### src/rtl/mips_cpu_lsu_pkg.sv
`default_nettype none
// +--------------------------------------------------------------------+
// | mips_cpu_definitions                                               |
// | Shared types for the MIPS core load/store unit.                    |
// | Rev 1.0                                                            |
// +--------------------------------------------------------------------+
package mips_cpu_definitions;

    typedef enum logic [3:0] {
        OP_LB, OP_LBU, OP_LH, OP_LHU, OP_LW, OP_LWL, OP_LWR, OP_SB, OP_SH, OP_SW
    } mem_op_t;

    typedef enum logic [1:0] {
        ST_IDLE, ST_BUS, ST_DONE
    } lsu_state_t;

    typedef enum logic [1:0] {
        ERR_NONE, ERR_MISALIGNED, ERR_TIMEOUT
    } lsu_err_t;

    function automatic logic is_store(input mem_op_t op);
        return (op == OP_SB) || (op == OP_SH) || (op == OP_SW);
    endfunction

endpackage
`default_nettype wire

### src/rtl/mips_cpu_lsu_if.sv
`default_nettype none
// +--------------------------------------------------------------------+
// | mips_cpu_lsu_if                                                    |
// | Avalon-MM master/slave bundle used by the load/store unit.         |
// | Rev 1.0                                                            |
// +--------------------------------------------------------------------+
interface mips_cpu_lsu_if #(
    parameter int BUS_WIDTH  = 32,
    parameter int ADDR_WIDTH = 32
);
    logic [ADDR_WIDTH-1:0]  address;
    logic                   read;
    logic                   write;
    logic                   waitrequest;
    logic [BUS_WIDTH-1:0]   writedata;
    logic [BUS_WIDTH/8-1:0] byteenable;
    logic [BUS_WIDTH-1:0]   readdata;

    modport master (
        output address, read, write, writedata, byteenable,
        input  waitrequest, readdata
    );

    modport slave (
        input  address, read, write, writedata, byteenable,
        output waitrequest, readdata
    );
endinterface
`default_nettype wire

### src/rtl/mips_cpu_lsu_align.sv
`default_nettype none
// +--------------------------------------------------------------------+
// | mips_cpu_lsu_align                                                 |
// | Lane decode: byteenable, store placement, load extend/merge.       |
// | Rev 1.0                                                            |
// +--------------------------------------------------------------------+
module mips_cpu_lsu_align
    import mips_cpu_definitions::*;
#(
    parameter int BUS_WIDTH = 32
) (
    input  mem_op_t                            op,
    input  logic [$clog2(BUS_WIDTH/8)-1:0]     off,
    input  logic [31:0]                        wdata,
    input  logic [31:0]                        rt_old,
    input  logic [BUS_WIDTH-1:0]               readdata,
    output logic [BUS_WIDTH/8-1:0]             byteenable,
    output logic [BUS_WIDTH-1:0]               writedata,
    output logic [31:0]                        ldata,
    output logic                               misaligned
);
    localparam int LANES = BUS_WIDTH / 8;
    localparam int OFFS  = $clog2(LANES);

    logic [OFFS-1:0] w_wbase;
    logic [1:0]      w_o;
    logic [31:0]     w_m;
    logic [7:0]      w_byte;
    logic [15:0]     w_half;
    logic [4:0]      w_sl;
    logic [4:0]      w_sr;

    // Lane index of the first byte of the addressed 32-bit word
    generate
        if (OFFS > 2) begin : g_wide
            assign w_wbase = {off[OFFS-1:2], 2'b00};
        end else begin : g_narrow
            assign w_wbase = '0;
        end
    endgenerate

    assign w_o    = off[1:0];
    assign w_m    = readdata[{w_wbase, 3'b000} +: 32];
    assign w_byte = w_m[{w_o, 3'b000} +: 8];
    assign w_half = w_m[{w_o[1], 4'b0000} +: 16];
    assign w_sl   = {2'd3 - w_o, 3'b000};
    assign w_sr   = {w_o, 3'b000};

    always_comb begin
        byteenable = '0;
        writedata  = '0;
        ldata      = '0;
        misaligned = 1'b0;
        case (op)
            OP_LB, OP_LBU, OP_SB: byteenable = LANES'(1) << off;
            OP_LH, OP_LHU, OP_SH: begin
                byteenable = LANES'(3) << off;
                misaligned = off[0];
            end
            OP_LW, OP_SW: begin
                byteenable = LANES'(4'hF) << off;
                misaligned = (w_o != 2'd0);
            end
            OP_LWL:  byteenable = LANES'(4'((5'd2 << w_o) - 5'd1)) << w_wbase;
            OP_LWR:  byteenable = LANES'(4'(4'hF << w_o)) << w_wbase;
            default: byteenable = '0;
        endcase
        case (op)
            OP_SB:   writedata = BUS_WIDTH'(wdata[7:0])  << {off, 3'b000};
            OP_SH:   writedata = BUS_WIDTH'(wdata[15:0]) << {off, 3'b000};
            OP_SW:   writedata = BUS_WIDTH'(wdata)       << {off, 3'b000};
            default: writedata = '0;
        endcase
        case (op)
            OP_LB:   ldata = {{24{w_byte[7]}}, w_byte};
            OP_LBU:  ldata = {24'd0, w_byte};
            OP_LH:   ldata = {{16{w_half[15]}}, w_half};
            OP_LHU:  ldata = {16'd0, w_half};
            OP_LW:   ldata = w_m;
            // Unaligned merges keep the rt bytes not covered by memory
            OP_LWL:  ldata = (w_m << w_sl) | (rt_old & ~(32'hFFFF_FFFF << w_sl));
            OP_LWR:  ldata = (w_m >> w_sr) | (rt_old & ~(32'hFFFF_FFFF >> w_sr));
            default: ldata = '0;
        endcase
    end
endmodule
`default_nettype wire

### src/rtl/mips_cpu_lsu.sv
`default_nettype none
// +--------------------------------------------------------------------+
// | mips_cpu_lsu                                                       |
// | Load/store unit: Avalon-MM master of the multicycle MIPS core.     |
// | Rev 1.0                                                            |
// +--------------------------------------------------------------------+
module mips_cpu_lsu
    import mips_cpu_definitions::*;
#(
    parameter int BUS_WIDTH  = 32,
    parameter int ADDR_WIDTH = 32,
    parameter int MAX_WAIT   = 0
) (
    input  logic                  clk,
    input  logic                  reset,
    input  logic                  req_valid,
    output logic                  req_ready,
    input  mem_op_t               req_op,
    input  logic [ADDR_WIDTH-1:0] req_addr,
    input  logic [31:0]           req_wdata,
    input  logic [31:0]           req_rt_old,
    output logic                  resp_valid,
    output logic [31:0]           resp_rdata,
    output lsu_err_t              resp_err,
    mips_cpu_lsu_if.master        bus
);
    localparam int LANES = BUS_WIDTH / 8;
    localparam int OFFS  = $clog2(LANES);
    localparam int CW    = (MAX_WAIT > 0) ? $clog2(MAX_WAIT + 1) : 1;

    lsu_state_t             r_state, w_state_next;
    mem_op_t                r_op, w_op_sel;
    logic [OFFS-1:0]        r_off, w_off_sel;
    logic [31:0]            r_rt_old;
    logic [CW-1:0]          r_wait_cnt;
    logic [ADDR_WIDTH-1:0]  r_address;
    logic                   r_read, r_write;
    logic [BUS_WIDTH-1:0]   r_writedata;
    logic [LANES-1:0]       r_byteenable;
    logic [31:0]            r_resp_rdata;
    lsu_err_t               r_resp_err;
    logic                   w_accept, w_bus_done, w_timeout, w_misaligned;
    logic [LANES-1:0]       w_be;
    logic [BUS_WIDTH-1:0]   w_wdata;
    logic [31:0]            w_ldata;

    // Decode the incoming request while idle, the held op afterwards
    assign w_op_sel  = (r_state == ST_IDLE) ? req_op : r_op;
    assign w_off_sel = (r_state == ST_IDLE) ? req_addr[OFFS-1:0] : r_off;

    mips_cpu_lsu_align #(.BUS_WIDTH(BUS_WIDTH)) u_align (
        .op         (w_op_sel),
        .off        (w_off_sel),
        .wdata      (req_wdata),
        .rt_old     (r_rt_old),
        .readdata   (bus.readdata),
        .byteenable (w_be),
        .writedata  (w_wdata),
        .ldata      (w_ldata),
        .misaligned (w_misaligned)
    );

    always_ff @(posedge clk or negedge reset) begin
        if (!reset) r_state <= ST_IDLE;
        else        r_state <= w_state_next;
    end

    always_comb begin
        w_state_next = r_state;
        w_accept     = 1'b0;
        w_bus_done   = 1'b0;
        w_timeout    = 1'b0;
        case (r_state)
            ST_IDLE: if (req_valid) begin
                w_accept     = 1'b1;
                w_state_next = w_misaligned ? ST_DONE : ST_BUS;
            end
            ST_BUS: if (!bus.waitrequest) begin
                w_bus_done   = 1'b1;
                w_state_next = ST_DONE;
            end else if ((MAX_WAIT != 0) && (r_wait_cnt == CW'(MAX_WAIT))) begin
                w_timeout    = 1'b1;
                w_state_next = ST_DONE;
            end
            ST_DONE: w_state_next = ST_IDLE;
            default: w_state_next = ST_IDLE;
        endcase
    end

    always_ff @(posedge clk or negedge reset) begin
        if (!reset) begin
            r_op         <= OP_LB;
            r_off        <= '0;
            r_rt_old     <= '0;
            r_wait_cnt   <= '0;
            r_address    <= '0;
            r_read       <= 1'b0;
            r_write      <= 1'b0;
            r_writedata  <= '0;
            r_byteenable <= '0;
            r_resp_rdata <= '0;
            r_resp_err   <= ERR_NONE;
        end else begin
            if (w_accept) begin
                r_op       <= req_op;
                r_off      <= req_addr[OFFS-1:0];
                r_rt_old   <= req_rt_old;
                r_wait_cnt <= '0;
                if (w_misaligned) begin
                    r_resp_rdata <= '0;
                    r_resp_err   <= ERR_MISALIGNED;
                end else begin
                    r_address    <= {req_addr[ADDR_WIDTH-1:OFFS], {OFFS{1'b0}}};
                    r_read       <= !is_store(req_op);
                    r_write      <= is_store(req_op);
                    r_byteenable <= w_be;
                    r_writedata  <= w_wdata;
                end
            end
            if (r_state == ST_BUS) begin
                if (w_bus_done) begin
                    r_read       <= 1'b0;
                    r_write      <= 1'b0;
                    r_resp_rdata <= is_store(r_op) ? 32'd0 : w_ldata;
                    r_resp_err   <= ERR_NONE;
                end else if (w_timeout) begin
                    r_read       <= 1'b0;
                    r_write      <= 1'b0;
                    r_resp_rdata <= '0;
                    r_resp_err   <= ERR_TIMEOUT;
                end else begin
                    r_wait_cnt <= r_wait_cnt + 1'b1;
                end
            end
        end
    end

    assign req_ready      = (r_state == ST_IDLE);
    assign resp_valid     = (r_state == ST_DONE);
    assign resp_rdata     = r_resp_rdata;
    assign resp_err       = r_resp_err;
    assign bus.address    = r_address;
    assign bus.read       = r_read;
    assign bus.write      = r_write;
    assign bus.writedata  = r_writedata;
    assign bus.byteenable = r_byteenable;
endmodule
`default_nettype wire

### src/flat_wrapper.sv
// flat-port wrapper written by rule: the top's interface ports become plain ports
module mips_cpu_lsu_flat import mips_cpu_definitions::*;
#(
    parameter int BUS_WIDTH  = 32,
    parameter int ADDR_WIDTH = 32,
    parameter int MAX_WAIT   = 0
)
  (clk, reset, req_valid, req_ready, req_op, req_addr, req_wdata, req_rt_old, resp_valid, resp_rdata, resp_err, bus_address, bus_read, bus_write, bus_writedata, bus_byteenable, bus_waitrequest, bus_readdata);
  mips_cpu_lsu_if #(.BUS_WIDTH(BUS_WIDTH), .ADDR_WIDTH(ADDR_WIDTH)) bus_i ();
  input  logic clk;
  input  logic reset;
  input  logic req_valid;
  output logic req_ready;
  input  mem_op_t req_op;
  input  logic [ADDR_WIDTH-1:0] req_addr;
  input  logic [31:0] req_wdata;
  input  logic [31:0] req_rt_old;
  output logic resp_valid;
  output logic [31:0] resp_rdata;
  output lsu_err_t resp_err;
  output wire logic [$bits(bus_i.address)-1:0] bus_address;
  output wire logic [$bits(bus_i.read)-1:0] bus_read;
  output wire logic [$bits(bus_i.write)-1:0] bus_write;
  output wire logic [$bits(bus_i.writedata)-1:0] bus_writedata;
  output wire logic [$bits(bus_i.byteenable)-1:0] bus_byteenable;
  input wire logic [$bits(bus_i.waitrequest)-1:0] bus_waitrequest;
  input wire logic [$bits(bus_i.readdata)-1:0] bus_readdata;
  assign bus_address = bus_i.address;
  assign bus_read = bus_i.read;
  assign bus_write = bus_i.write;
  assign bus_writedata = bus_i.writedata;
  assign bus_byteenable = bus_i.byteenable;
  assign bus_i.waitrequest = bus_waitrequest;
  assign bus_i.readdata = bus_readdata;
  mips_cpu_lsu #(.BUS_WIDTH(BUS_WIDTH), .ADDR_WIDTH(ADDR_WIDTH), .MAX_WAIT(MAX_WAIT)) u_core (.clk(clk), .reset(reset), .req_valid(req_valid), .req_ready(req_ready), .req_op(req_op), .req_addr(req_addr), .req_wdata(req_wdata), .req_rt_old(req_rt_old), .resp_valid(resp_valid), .resp_rdata(resp_rdata), .resp_err(resp_err), .bus(bus_i));
endmodule
### config.mk
export PLATFORM = ihp-sg13g2
export DESIGN_NAME = mips_cpu_lsu_flat
export DESIGN_NICKNAME = d
export VERILOG_FILES = /design/src/rtl/mips_cpu_lsu_pkg.sv /design/src/rtl/mips_cpu_lsu_if.sv /design/src/rtl/mips_cpu_lsu_align.sv /design/src/rtl/mips_cpu_lsu.sv /design/src/flat_wrapper.sv
export SDC_FILE = /design/constraint.sdc
export NUM_CORES = 1
export LEC_CHECK = 0
export ABC_AREA = 0
export BUFFER_PORTS_ARGS = -buffer_cell sg13g2_buf_2
export CORE_MARGIN = 20
export CORE_UTILIZATION = 55
export CTS_CLUSTER_DIAMETER = 30
export CTS_CLUSTER_SIZE = 4
export DETAILED_ROUTE_END_ITERATION = 16
export PLACE_DENSITY = 0.87
export SYNTH_ARGS = -nofsm -noshare
export SYNTH_HDL_FRONTEND = slang
export SYNTH_SLANG_ARGS = --single-unit
### constraint.sdc
create_clock -name clk -period 2.76 [get_ports clk]
set_input_delay 0.414 -clock clk [delete_from_list [all_inputs] [get_ports clk]]
set_output_delay 0.414 -clock clk [all_outputs]
set_load 0.05 [all_outputs]
### After elaboration in Yosys (flattened, before gate mapping)

Cells that the tools add are included.

| cells by class | value |
|---|---|
| shift operators | 13 |
| mux-type cells | 31 |
| eq/ne operators | 19 |
| divide/modulo/power cells | 0 |
| multiply operators | 0 |
| $lt $le $gt $ge | 0 |
| bitwise operators | 7 |
| reductions and logical operators | 14 |
| add/subtract/negate cells | 2 |

Operators by type and width:

| operator | count |
|---|---|
| $pmux 32 s7 | 1 |
| $mux 32 | 5 |
| $pmux 32 s3 | 1 |
| $and 32x32->32 | 2 |
| $not 32->32 | 2 |
| $or 32x32->32 | 2 |
| $shl 32x5->32 | 2 |
| $shiftx 32x6->16 | 1 |
| $shiftx 32x6->8 | 1 |
| $shl 16x5->32 | 1 |
| $shl 32x5->32 const A | 1 |
| $shl 8x5->32 | 1 |
| $shr 32x5->32 | 1 |
| $shr 32x5->32 const A | 1 |
| $eq 4x3->1 const B | 6 |
| $eq 4x4->1 const B | 6 |
| $mux 2 | 8 |
| $pmux 4 s4 | 1 |
| $mux 1 | 12 |
| $reduce_or 3->1 | 3 |
| $eq 4x2->1 const B | 2 |
| $shl 2x2->4 const A | 2 |
| $eq 4x1->1 const B | 1 |
| $logic_not 4->1 | 1 |
| 17 further kinds | 22 |

| word-level totals | value |
|---|---|
| memory bits (writable) | 0 |
| register bits after elaboration | 142 |
| memory bits (read-only) | 0 |
| bits of input ports | 136 |
| output and inout port bits | 106 |
| word-level logic and storage cells | 97 |
| latch bits | 0 |
| memories kept | 0 |

### Longest topological paths before layout

Gate-level depths: netlist of the first run.

| depth | value |
|---|---|
| depth after elaboration | 11 |
| mapped depth | 14 |
| mapped depth without buffers | 8 |

### Cells and area by module

From an unflattened synthesis of the first run, not the netlist that was laid out.

| second synthesis, totals | value |
|---|---|
| cells, all modules | 792 |
| area total of the unflattened synthesis | 14571.7 um^2 |

By module, submodules not included:

| module | cells an instance | area each (um^2) | seq. area each (um^2) | times used |
|---|---|---|---|---|
| mips_cpu_lsu | 400 | 10178.7 | 6956.4 | 1 |
| mips_cpu_lsu_align | 392 | 4393.0 | 0.0 | 1 |

### Worst setup path after synthesis of the first run

Ideal clock, no wire load.

| timing | value |
|---|---|
| path type | flip-flop to flip-flop |
| from | reg u_core.r_state[0] |
| to | reg u_core.r_byteenable[1] (netlist: u_core.bus.byteenable[1]) |
| path buffers | 6 |
| required time | 2641 ps |
| clock period less this slack | 1691 ps |
| stages on the path, launching flop included | 14 |
| path slack | 1069 ps |
| setup time | 119 ps |
| data arrival time | 1571 ps |
| path through | dfrbpq_1 buf_8 or2_2 buf_8 inv_8 mux2_1 buf_8 mux2_1 a221oi_1 nand2_1 buf_4 buf_16 buf_8 a21o_1 |

| between the ends | value |
|---|---|
| word-level cells in the longest chain between the ends | 7 |
| elaborated cells between the ends (all ways) | 28 |
| those cells by class | add/sub: 1; eq/ne: 9; shift: 4; mux: 5; bitwise: 1; reduce/logical: 8 |

Ends and longest elaborated chain:

| item | RTL line | text |
|---|---|---|
| start, declared | mips_cpu_lsu.sv:31 | `lsu_state_t r_state, w_state_next;` |
| start signal, assigned | mips_cpu_lsu.sv:65 | `else r_state <= w_state_next;` |
| $logic_not 2->1 * | mips_cpu_lsu.sv:48, mips_cpu_lsu.sv:49, mips_cpu_lsu.sv:73 |  |
| branches (longest 6 deep; another with $sub 4x1->4) | n/a |  |
| end signal, assigned | mips_cpu_lsu.sv:116 | `r_byteenable <= w_be;` |
| end, declared | mips_cpu_lsu.sv:39 | `logic [LANES-1:0] r_byteenable;` |

Mark *: on every way between the ends.
A chain may end at the register's enable or synchronous reset.

### Worst setup path in the final report of the first run

| timing | value |
|---|---|
| from | reg u_core.r_state[0] |
| to | reg u_core.r_address[29] (netlist: u_core.bus.address[29]) |

| between the ends | value |
|---|---|
| word-level cells in the longest chain between the ends | 7 |
| elaborated cells between the ends (all ways) | 15 |
| those cells by class | eq/ne: 5; mux: 4; bitwise: 1; reduce/logical: 5 |

Ends and longest elaborated chain:

| item | RTL line | text |
|---|---|---|
| $logic_not 2->1 * | mips_cpu_lsu.sv:48, mips_cpu_lsu.sv:49, mips_cpu_lsu.sv:73 |  |
| $mux 4 | mips_cpu_lsu.sv:48 | `assign w_op_sel = (r_state == ST_IDLE) ? req_op : r_op;` |
| $eq 4x2->1 (tied with other cells) | mips_cpu_lsu_align.sv:54 | `case (op)` |
| $reduce_or 3->1 / $reduce_or 2->1 (equally long branches) | mips_cpu_lsu_align.sv:54 |  |
| $pmux 1 s2 | mips_cpu_lsu_align.sv:54 |  |
| $not 1->1 (no source line) | n/a |  |
| $reduce_and 2->1 (no source line) * | n/a |  |
| end signal, assigned | mips_cpu_lsu.sv:113 | `r_address <= {req_addr[ADDR_WIDTH-1:OFFS], {OFFS{1'b0}}};` |
| end, declared | mips_cpu_lsu.sv:36 | `logic [ADDR_WIDTH-1:0] r_address;` |

Every way passes the cells marked *; elsewhere a longest branch is shown, timed or not.

==> flow_summary.yaml, run 1 <==
yosys:
  synth_comb_area_leader: "multiplexers"
  synth_seq_cells: 142
  syn_area_per_cell_um2: 18.0
  synth_cell_types: 34
  yosys_warnings: 1
  ys_seq_area_frac: 0.456
  synth_compound_area_frac: 0.145
  muxShareOfSynthArea: 0.180
  syn_area_um2: 15200
  syn_inst: 847
  synth-simple-area-share: 0.150
  synth_xor_xnor_area_share: 0
cells_and_area:
  fin_util: 0.694
  area_growth_pct: 22.9
  most-common-layout-cells: "240 x buf_2, 142 x dfrbpq_1, 119 x mux2_1, 115 x nand2_1, 92 x buf_1"
  fin_nets: 1287
  drive_above_1_share: 0.261
  multi_input_area_um2: 7250
  seq_area_um2: 6960
  final_common_cell: "buf_2"
  fillers: 1169
  diodes: 0
sta:
  rsz0062_at_grt: "false"
  fin_crit_sh: 0.850
  setup_viol_count_final: 0
  worst_pin_slew_ps: 590
  clock.fmax_mhz: 426
  setup_tns_ps: 0
  max_slew_margin: 0.765
  min_period_ps: 2350
  setup_slack_ps: 414
  hold_viol: 0
  drv_fanout: 1
  maxSlewViolCount: 0
  clock_skew_ps: 39.1
  fin_hold_ws_ps: 209
cts:
  htreeDepth: 5
  insertion_delay_ps: 390
  postCtsSetupRepairBufs: 0
  root_buffer: "buf_8"
  clock-sinks: 142
  cts_hold_buf: 0
  clk_pin_slew_ps: 30
  cts_tree: "done"
  cts_resized: 0
  cts.path.max_buffers: 3
  cts_made_buffers: 49
worst_setup_path:
  worstSetupEndpointType: "flop"
  crit_type: "flop to flop"
  crit_start: "u_core.r_state[0]$_DFFE_PN0P_"
  r2r_cells: 10
  cp_data_required_time_ps: 3000
  reg2reg_from: "u_core.r_state[0]$_DFFE_PN0P_"
  startpoint_type: "flop"
  arrival_ps: 2590
  r2r_slack_ps: 410
  endpoint: "u_core.bus.address[29]$_DFFE_PN0P_"
  r2r-end: "u_core.bus.address[29]$_DFFE_PN0P_"
  cp_max_fo: 8
routing:
  wl_metal2_um: 19500
  ant_nets: 0
  wl_um: 41300
  drt-initial-drc-count: 658
  via_per_inst: 6.94
  wl_metal4_um: 2800
  routedWlPerCell_um: 35.5
  wl_metal3_um: 18800
  highest-signal-layer: "Metal5"
  vias: 8075
  drc_errors: 0
  dr.pass1.iters: 5
floorplanning:
  die-width_um: 207
  ioPinCount: 242
  die-area_um2: 42600
  die_h_um: 207
  start_util: 0.565
  core_area_um2: 27000
  rows: 43
  tap_cells: 0
global_route:
  grt_overflow: 0
  grt_max_degree: 17
  track_usage: 0.125
  grt_pass1_vias: 7878
  antenna_found_initial: 0
  grt_pass1_wl_um: 59600
pwr:
  p_int_mw: 7.58
  p_per_area_nw_per_um2: 619
  p_sw_mw: 4.03
  sw_frac_of_total: 0.347
  p_leak_nw: 676
  power_mw: 11.6
  seqPwrFrac: 0.372
  pwr-share-clk: 0.216
  vdd_drop_max_mv: 7.49
  p_comb_frac: 0.412
placed_design:
  io_buffers: 239
  dp_slack_ps: 493
  place_hpwl_um: 31900
  place.gp.congestion: 0.561
outcome:
  status: "finished with violations"
  violations: "max-fanout violations"
hold_path:
  hold_path.class: "input pin to flop"
job:
  drv_cap: 0
-- how the worst min path moves through the flow --
| stage | startpoint | end | slack [ps] | cells past startpoint |
|---|---|---|---|---|
| 6_report | req_rt_old[17] | u_core.r_rt_old[17]$_DFFE_PN0P_ | 210 | 2 |
| 3_5_place_dp | u_core.resp_err[1]$_DFF_PN0_ | u_core.resp_err[1]$_DFF_PN0_ | 270 | 1 |
| 5_1_grt | req_rt_old[17] | u_core.r_rt_old[17]$_DFFE_PN0P_ | 130 | 2 |
| 4_1_cts | req_rt_old[1] | u_core.r_rt_old[1]$_DFFE_PN0P_ | 210 | 2 |
| 2_1_floorplan | u_core.r_off[0]$_DFFE_PN0P_ | u_core.r_off[0]$_DFFE_PN0P_ | 290 | 2 |
| 3_3_place_gp | u_core.resp_err[1]$_DFF_PN0_ | u_core.resp_err[1]$_DFF_PN0_ | 260 | 1 |
-- logic make-up after synthesis --
kind of cell	count (synthesis)
AO/OA/AOI/OAI	206
buffers and inverters	95
flip-flops	142
multiplexers	135
other	1
AND/OR/NAND/NOR	268
-- registers in the layout (all words and copies together), names as in the netlist --
signal	cells
u_core.bus.read	1
u_core.r_rt_old	32
u_core.bus.address	30
u_core.resp_err	2
u_core.bus.write	1
u_core.r_op	4
u_core.r_off	2
u_core.bus.writedata	32
u_core.resp_rdata	32
u_core.r_state	2
u_core.bus.byteenable	4
-- metrics by stage --
| stage | instance area, µm² | instances |
|---|---|---|
| after floorplan | 15300 | 848 |
| after global placement | 17200 | 1100 |
| after global routing | 18700 | 1163 |
| after detailed placement | 17200 | 1100 |
| final | 18700 | 1163 |
| after CTS | 18700 | 1163 |
-- per-layer routing --
metal	track usage	vias to the layer above
Metal1	-	3774
Metal2	0.307	3782
Metal3	0.200	502
Metal4	0.00473	17
Metal5	0.000908	-
-- power groups by stage --
stage          clock [mW]  sequential, mW  combinational (mW)
4_1_cts              2.51            4.31                4.72
6_report             2.51            4.31                4.78
2_1_floorplan           0            5.02                2.94
3_3_place_gp            0            4.30                4.57
5_1_grt              2.63            4.37                5.05
3_5_place_dp            0            4.32                4.65
-- worst max-delay path, stage by stage, from the launching register on --
cell and delay (ps):
dfrbpq_1 230, or2_2 250, inv_8 50, buf_1 170, mux2_1 250, nor4_1 220, a221oi_1 140, nand2_1 210
buf_1 220, buf_1 270, mux2_1 230
-- area by class of cell --
class,count,share of cell area
Tie cell,2,0.000775
Sequential cell,142,0.371
Clock buffer,49,0.0803
Multi-Input combinational cell,609,0.387
Inverter,15,0.00503
Timing Repair Buffer,332,0.152
Clock inverter,14,0.00407
-- synthesized netlist by cell type --
| master | number | area [µm²] |
|---|---|---|
| dfrbpq_1 | 142 | 6960 |
| mux2_1 | 119 | 2160 |
| nand2_1 | 115 | 835 |
| o21ai_1 | 63 | 572 |
| a21o_1 | 41 | 521 |
| a21oi_1 | 41 | 372 |
| buf_1 | 41 | 298 |
| a22oi_1 | 38 | 412 |
| and2_1 | 36 | 327 |
| nand3_1 | 28 | 254 |
| nor2_1 | 26 | 189 |
| a221oi_1 | 22 | 319 |
| nor2b_1 | 17 | 154 |
| buf_2 | 15 | 136 |
| mux4_1 | 15 | 572 |
| buf_8 | 14 | 330 |
| inv_1 | 14 | 76.2 |
| nand2b_1 | 12 | 109 |
| buf_4 | 9 | 131 |
| nor3_2 | 9 | 147 |
| nor4_1 | 9 | 98.0 |
| nor3_1 | 6 | 54.4 |
| and4_1 | 3 | 43.5 |
| and3_1 | 2 | 25.4 |
| a21oi_2 | 1 | 14.5 |
| buf_16 | 1 | 45.4 |
| inv_8 | 1 | 18.1 |
| mux2_2 | 1 | 20.0 |
| nand2_2 | 1 | 10.9 |
| nand4_1 | 1 | 10.9 |
| nor2_2 | 1 | 10.9 |
| or2_1 | 1 | 9.07 |
| or2_2 | 1 | 10.9 |
| tielo | 1 | 7.26 |
(Power assumes the default switching activity.)
==> run 2, diff against run 1 <==
==> constraint.sdc (replaced) <==
create_clock -name clk -period 2.42 [get_ports clk]
set_input_delay 0.363 -clock clk [delete_from_list [all_inputs] [get_ports clk]]
set_output_delay 0.363 -clock clk [all_outputs]
set_load 0.05 [all_outputs]
==> run 2 against run 1 <==
Compared with the run above: the flow still finishes with violations (max-fanout violations); sequential share of layout area fell by 0.14 points; die area did not move; first-iteration DRC count fell by 11%; critical path depth fell by 1; critical path type unchanged; largest cell class unchanged.
==> flow_summary.yaml, run 2 (synthesis results as in run 1) <==
floorplanning:
  die_h_um: 207
  die-area_um2: 42600
  rows: 43
  core_area_um2: 27000
  tap_cells: 0
  die-width_um: 207
  ioPinCount: 242
  start_util: 0.565
pwr:
  p_per_area_nw_per_um2: 704
  sw_frac_of_total: 0.345
  p_sw_mw: 4.57
  power_mw: 13.2
  pwr-share-clk: 0.216
  seqPwrFrac: 0.371
  p_comb_frac: 0.414
  p_int_mw: 8.67
  vdd_drop_max_mv: 8.34
  p_leak_nw: 671
placed_design:
  dp_slack_ps: 141
  place.gp.congestion: 0.564
  placed_area_um2: 17200
  placed_cells: 1108
  io_buffers: 239
  place_hpwl_um: 31500
worst_setup_path:
  slowest_stage: "nand3_1"
  worstSetupEndpointType: "flop"
  path_cells: "or2_2 > inv_8 > buf_1 > mux2_1 > mux2_1 > a221oi_1 > buf_1 > nand3_1 > o21ai_1"
  crit_type: "flop to flop"
  startpoint_type: "flop"
  arrival_ps: 2520
  cp_max_fo: 8
  slowest_delay_ps: 420
  cp_data_required_time_ps: 2640
  path_buf_inv: 3
  cp_top_family: "simple AND/OR/NAND/NOR gates"
sta:
  maxSlewViolCount: 0
  min_period_ps: 2310
  setup_viol_count_final: 0
  clock_skew_ps: 11.1
  setup_tns_ps: 0
  hold_viol: 0
  setup_slack_ps: 113
  rsz0062_at_grt: "false"
  drv_fanout: 1
  max_slew_margin: 0.776
  worst_pin_slew_ps: 562
  fin_crit_sh: 0.953
  clock.fmax_mhz: 433
cells_and_area:
  diodes: 0
  drive_above_1_share: 0.265
  final_cells: 1171
  fin_nets: 1295
  most-common-layout-cells: "245 x buf_2, 142 x dfrbpq_1, 119 x mux2_1, 114 x nand2_1, 95 x buf_1"
  final_common_cell: "buf_2"
  fin_area_um2: 18800
  area_growth_pct: 23.4
outcome:
  status: "finished with violations"
  violations: "max-fanout violations"
global_route:
  busiest_layer: "Metal2"
  metal4_usage: 0.00715
  use_metal3: 0.201
  track_usage: 0.123
  grt_max_degree: 17
  grt_pass1_wl_um: 58900
  antenna_found_initial: 0
  grt_pass1_vias: 7902
  grt_overflow: 0
  grt_util_metal2: 0.296
cts:
  cts.path.max_buffers: 3
  clk_pin_slew_ps: 30
  cts_resized: 0
  clock-sinks: 142
  root_buffer: "buf_8"
  cts_hold_buf: 0
  postCtsSetupRepairBufs: 0
  cts_made_buffers: 49
  htreeDepth: 5
  cts_tree: "done"
  insertion_delay_ps: 380
routing:
  drc_errors: 0
  vias: 8061
  dr.pass1.iters: 5
  wl_metal3_um: 18500
  drt-initial-drc-count: 585
  wl_um: 40900
  via_per_inst: 6.88
  ant_nets: 0
  wl_metal2_um: 19100
  wl_metal4_um: 2890
  routedWlPerCell_um: 34.9
hold_path:
  hold_path.class: "input pin to flop"
job:
  drv_cap: 0
-- run 2: changes by cell type in the layout (fill, tap and decap cells not counted) --
cell | before | now
buf_1 | 92 | 95
nand2_1 | 115 | 114
nand2_2 | 1 | 2
buf_2 | 240 | 245
-- run 2: area by class of cell --
cell class                      count  area (µm²)
Clock buffer                       49        1500
Clock inverter                     14        76.2
Fill cell                        1166        8180
Inverter                           15        94.3
Multi-Input combinational cell    609        7250
Sequential cell                   142        6960
Tie cell                            2        14.5
Timing Repair Buffer              340        2910
-- run 2: layer usage --
layer	part of all wire	vias to the layer above
Metal1	-	3802
Metal2	0.47	3734
Metal3	0.45	494
Metal4	0.071	31
Metal5	0.0073	-
-- run 2: per-stage QoR --
step,hold slack [ps],util
after floorplan,291,-
after global placement,265,0.638
after detailed placement,275,0.638
after CTS,160,0.697
after global routing,147,0.697
final,180,0.697
-- run 2: worst paths after layout --
path                                          startpoint                                    to  slack (ps)  cells past startpoint
min                                       req_rt_old[26]       u_core.r_rt_old[26]$_DFFE_PN0P_         180                      2
max                        u_core.r_state[0]$_DFFE_PN0P_  u_core.bus.writedata[18]$_DFFE_PN0P_         110                      9
min reg2reg                 u_core.resp_err[1]$_DFF_PN0_          u_core.resp_err[1]$_DFF_PN0_         280                      1
max reg2reg                u_core.r_state[0]$_DFFE_PN0P_  u_core.bus.writedata[18]$_DFFE_PN0P_         110                      9
min in group asynchronous                          reset       u_core.resp_rdata[27]$_DFF_PN0_         250                      1
max in group asynchronous                          reset            u_core.r_op[2]$_DFFE_PN0P_        1430                      4
-- run 2: power groups by stage --
stage,combinational (mW),clock (mW),sequential [mW]
final,5.48,2.85,4.91
after global routing,5.78,2.98,4.98
after CTS,5.41,2.86,4.91
after detailed placement,5.34,0,4.93
after global placement,5.22,0,4.90
after floorplan,3.36,0,5.73
==> run 3, diff against run 2 <==
--- a/config.mk
+++ b/config.mk
@@ -7,12 +7,14 @@
 export LEC_CHECK = 0
 export ABC_AREA = 0
 export BUFFER_PORTS_ARGS = -buffer_cell sg13g2_buf_2
+export CAP_MARGIN = 5
 export CORE_MARGIN = 20
 export CORE_UTILIZATION = 55
 export CTS_CLUSTER_DIAMETER = 30
 export CTS_CLUSTER_SIZE = 4
 export DETAILED_ROUTE_END_ITERATION = 16
 export PLACE_DENSITY = 0.87
+export REMOVE_ABC_BUFFERS = 1
 export SYNTH_ARGS = -nofsm -noshare
 export SYNTH_HDL_FRONTEND = slang
 export SYNTH_SLANG_ARGS = --single-unit
==> constraint.sdc (replaced) <==
create_clock -name clk -period 2.9 [get_ports clk]
set_input_delay 0.435 -clock clk [delete_from_list [all_inputs] [get_ports clk]]
set_output_delay 0.435 -clock clk [all_outputs]
set_load 0.05 [all_outputs]
==> run 3 against run 2 <==
Compared with the run above: the flow still finishes with violations (max-fanout violations); largest power group unchanged; sequential share of layout area increased by 0.075 points; critical endpoint is now u_core.resp_rdata[20]$_DFF_PN0_; hold slack improved by 68 ps; total power decreased by 17%; critical path type unchanged; die area unchanged; sequential power decreased by 17%; critical path depth increased by 3; routed wire length decreased by 2.8%; sequential cell count unchanged; first-iteration DRC count decreased by 0.34%.
==> flow_summary.yaml, run 3 (synthesis results as in run 1) <==
global_route:
  grt_max_degree: 17
  track_usage: 0.120
  grt_overflow: 0
  grt_pass1_wl_um: 58300
  antenna_found_initial: 0
  grt_pass1_vias: 7783
routing:
  via_per_inst: 6.70
  drt-initial-drc-count: 583
  drc_errors: 0
  wl_um: 39700
  vias: 7801
  dr.pass1.iters: 5
  ant_nets: 0
  routedWlPerCell_um: 34.1
pwr:
  p_leak_nw: 665
  sw_frac_of_total: 0.342
  pwr-share-clk: 0.216
  p_per_area_nw_per_um2: 585
  p_comb_frac: 0.413
  vdd_drop_max_mv: 22.4
  p_int_mw: 7.23
  p_sw_mw: 3.76
  seqPwrFrac: 0.371
cells_and_area:
  fillers: 1212
  seq_area_um2: 6960
  final_cells: 1164
  fin_util: 0.695
  final_common_cell: "buf_2"
  diodes: 0
  drive_above_1_share: 0.264
  area_growth_pct: 23.1
  fin_nets: 1288
  multi_input_area_um2: 7250
  most-common-layout-cells: "241 x buf_2, 142 x dfrbpq_1, 119 x mux2_1, 115 x nand2_1, 90 x buf_1"
job:
  drv_cap: 0
sta:
  clock_skew_ps: 6.36
  worst_pin_slew_ps: 662
  setup_viol_count_final: 0
  min_period_ps: 2440
  drv_fanout: 1
  clock.fmax_mhz: 409
  max_slew_margin: 0.736
  fin_crit_sh: 0.842
  maxSlewViolCount: 0
  rsz0062_at_grt: "false"
  hold_viol: 0
cts:
  insertion_delay_ps: 370
  cts.path.max_buffers: 3
  postCtsSetupRepairBufs: 0
  root_buffer: "buf_8"
  cts_hold_buf: 0
  htreeDepth: 5
  cts_made_buffers: 49
  cts_tree: "done"
  clk_pin_slew_ps: 30
  clock-sinks: 142
  cts_resized: 0
placed_design:
  io_buffers: 239
  placed_cells: 1101
  place_hpwl_um: 30600
  place.gp.congestion: 0.579
worst_setup_path:
  startpoint_type: "flop"
  cp_max_fo: 8
  cp_top_family: "buffers and inverters"
  path_common_cell: "buf_1"
  slowest_delay_ps: 310
  crit_type: "flop to flop"
  path_cells: "or2_2 > inv_8 > buf_1 > mux2_1 > buf_1 > buf_1 > buf_1 > mux2_1 > a22oi_1 > nor2_1 > nor4_1 > o21ai_1"
  slowest_stage: "buf_1"
  path_buf_inv: 5
  arrival_ps: 2690
  worstSetupEndpointType: "flop"
  cp_data_required_time_ps: 3140
floorplanning:
  die-area_um2: 42600
  die_h_um: 207
  die-width_um: 207
  ioPinCount: 242
  start_util: 0.565
  core_area_um2: 27000
  rows: 43
  tap_cells: 0
outcome:
  violations: "max-fanout violations"
  status: "finished with violations"
hold_path:
  hold_path.class: "input pin to flop"
run 3: through the flow:
| stage | cell area, µm² | power [mW] | hold WS [ps] | setup slack [ps] | setup TNS (ps) |
|---|---|---|---|---|---|
| after floorplan | 14300 | 7.29 | 291 | -956 | -59430 |
| after global placement | 17200 | 8.45 | 265 | 627 | 0 |
| after detailed placement | 17200 | 8.55 | 276 | 548 | 0 |
| after CTS | 18800 | 11.0 | 220 | 514 | 0 |
| after global routing | 18800 | 11.4 | 225 | 337 | 0 |
| final | 18800 | 11.0 | 248 | 457 | 0 |
run 3: layout make-up:
class	count	area share
multi-input combinational	609	0.386
sequential	142	0.371
timing repair buffer	333	0.153
clock buffer	49	0.0801
inverter	15	0.00503
clock inverter	14	0.00406
tie	2	0.000773
run 3: final timing paths:
path	start	cells past startpoint	slack, ps	endpoint
worst min register to register	u_core.resp_err[1]$_DFF_PN0_	1	280	u_core.resp_err[1]$_DFF_PN0_
max in group asynchronous	reset	4	1770	u_core.bus.read$_DFF_PN0_
worst min-delay path	req_rt_old[7]	2	250	u_core.r_rt_old[7]$_DFFE_PN0P_
min in group asynchronous	reset	2	410	u_core.r_rt_old[22]$_DFFE_PN0P_
worst max-delay path	u_core.r_state[0]$_DFFE_PN0P_	12	460	u_core.resp_rdata[20]$_DFF_PN0_
worst max register to register	u_core.r_state[0]$_DFFE_PN0P_	12	460	u_core.resp_rdata[20]$_DFF_PN0_
run 3: metal layers:
layer	track usage	up-vias	wire length, µm
Metal1	-	3785	-
Metal2	0.286	3583	18500
Metal3	0.201	403	18700
Metal4	0.00358	30	2360
Metal5	0	-	169
run 3: power groups by stage:
stage	clock network [mW]	registers (mW)	logic, mW
floorplan	0	4.80	2.49
global placement	0	4.08	4.37
detailed placement	0	4.10	4.46
CTS	2.37	4.08	4.51
global route	2.47	4.14	4.80
finish	2.37	4.08	4.54
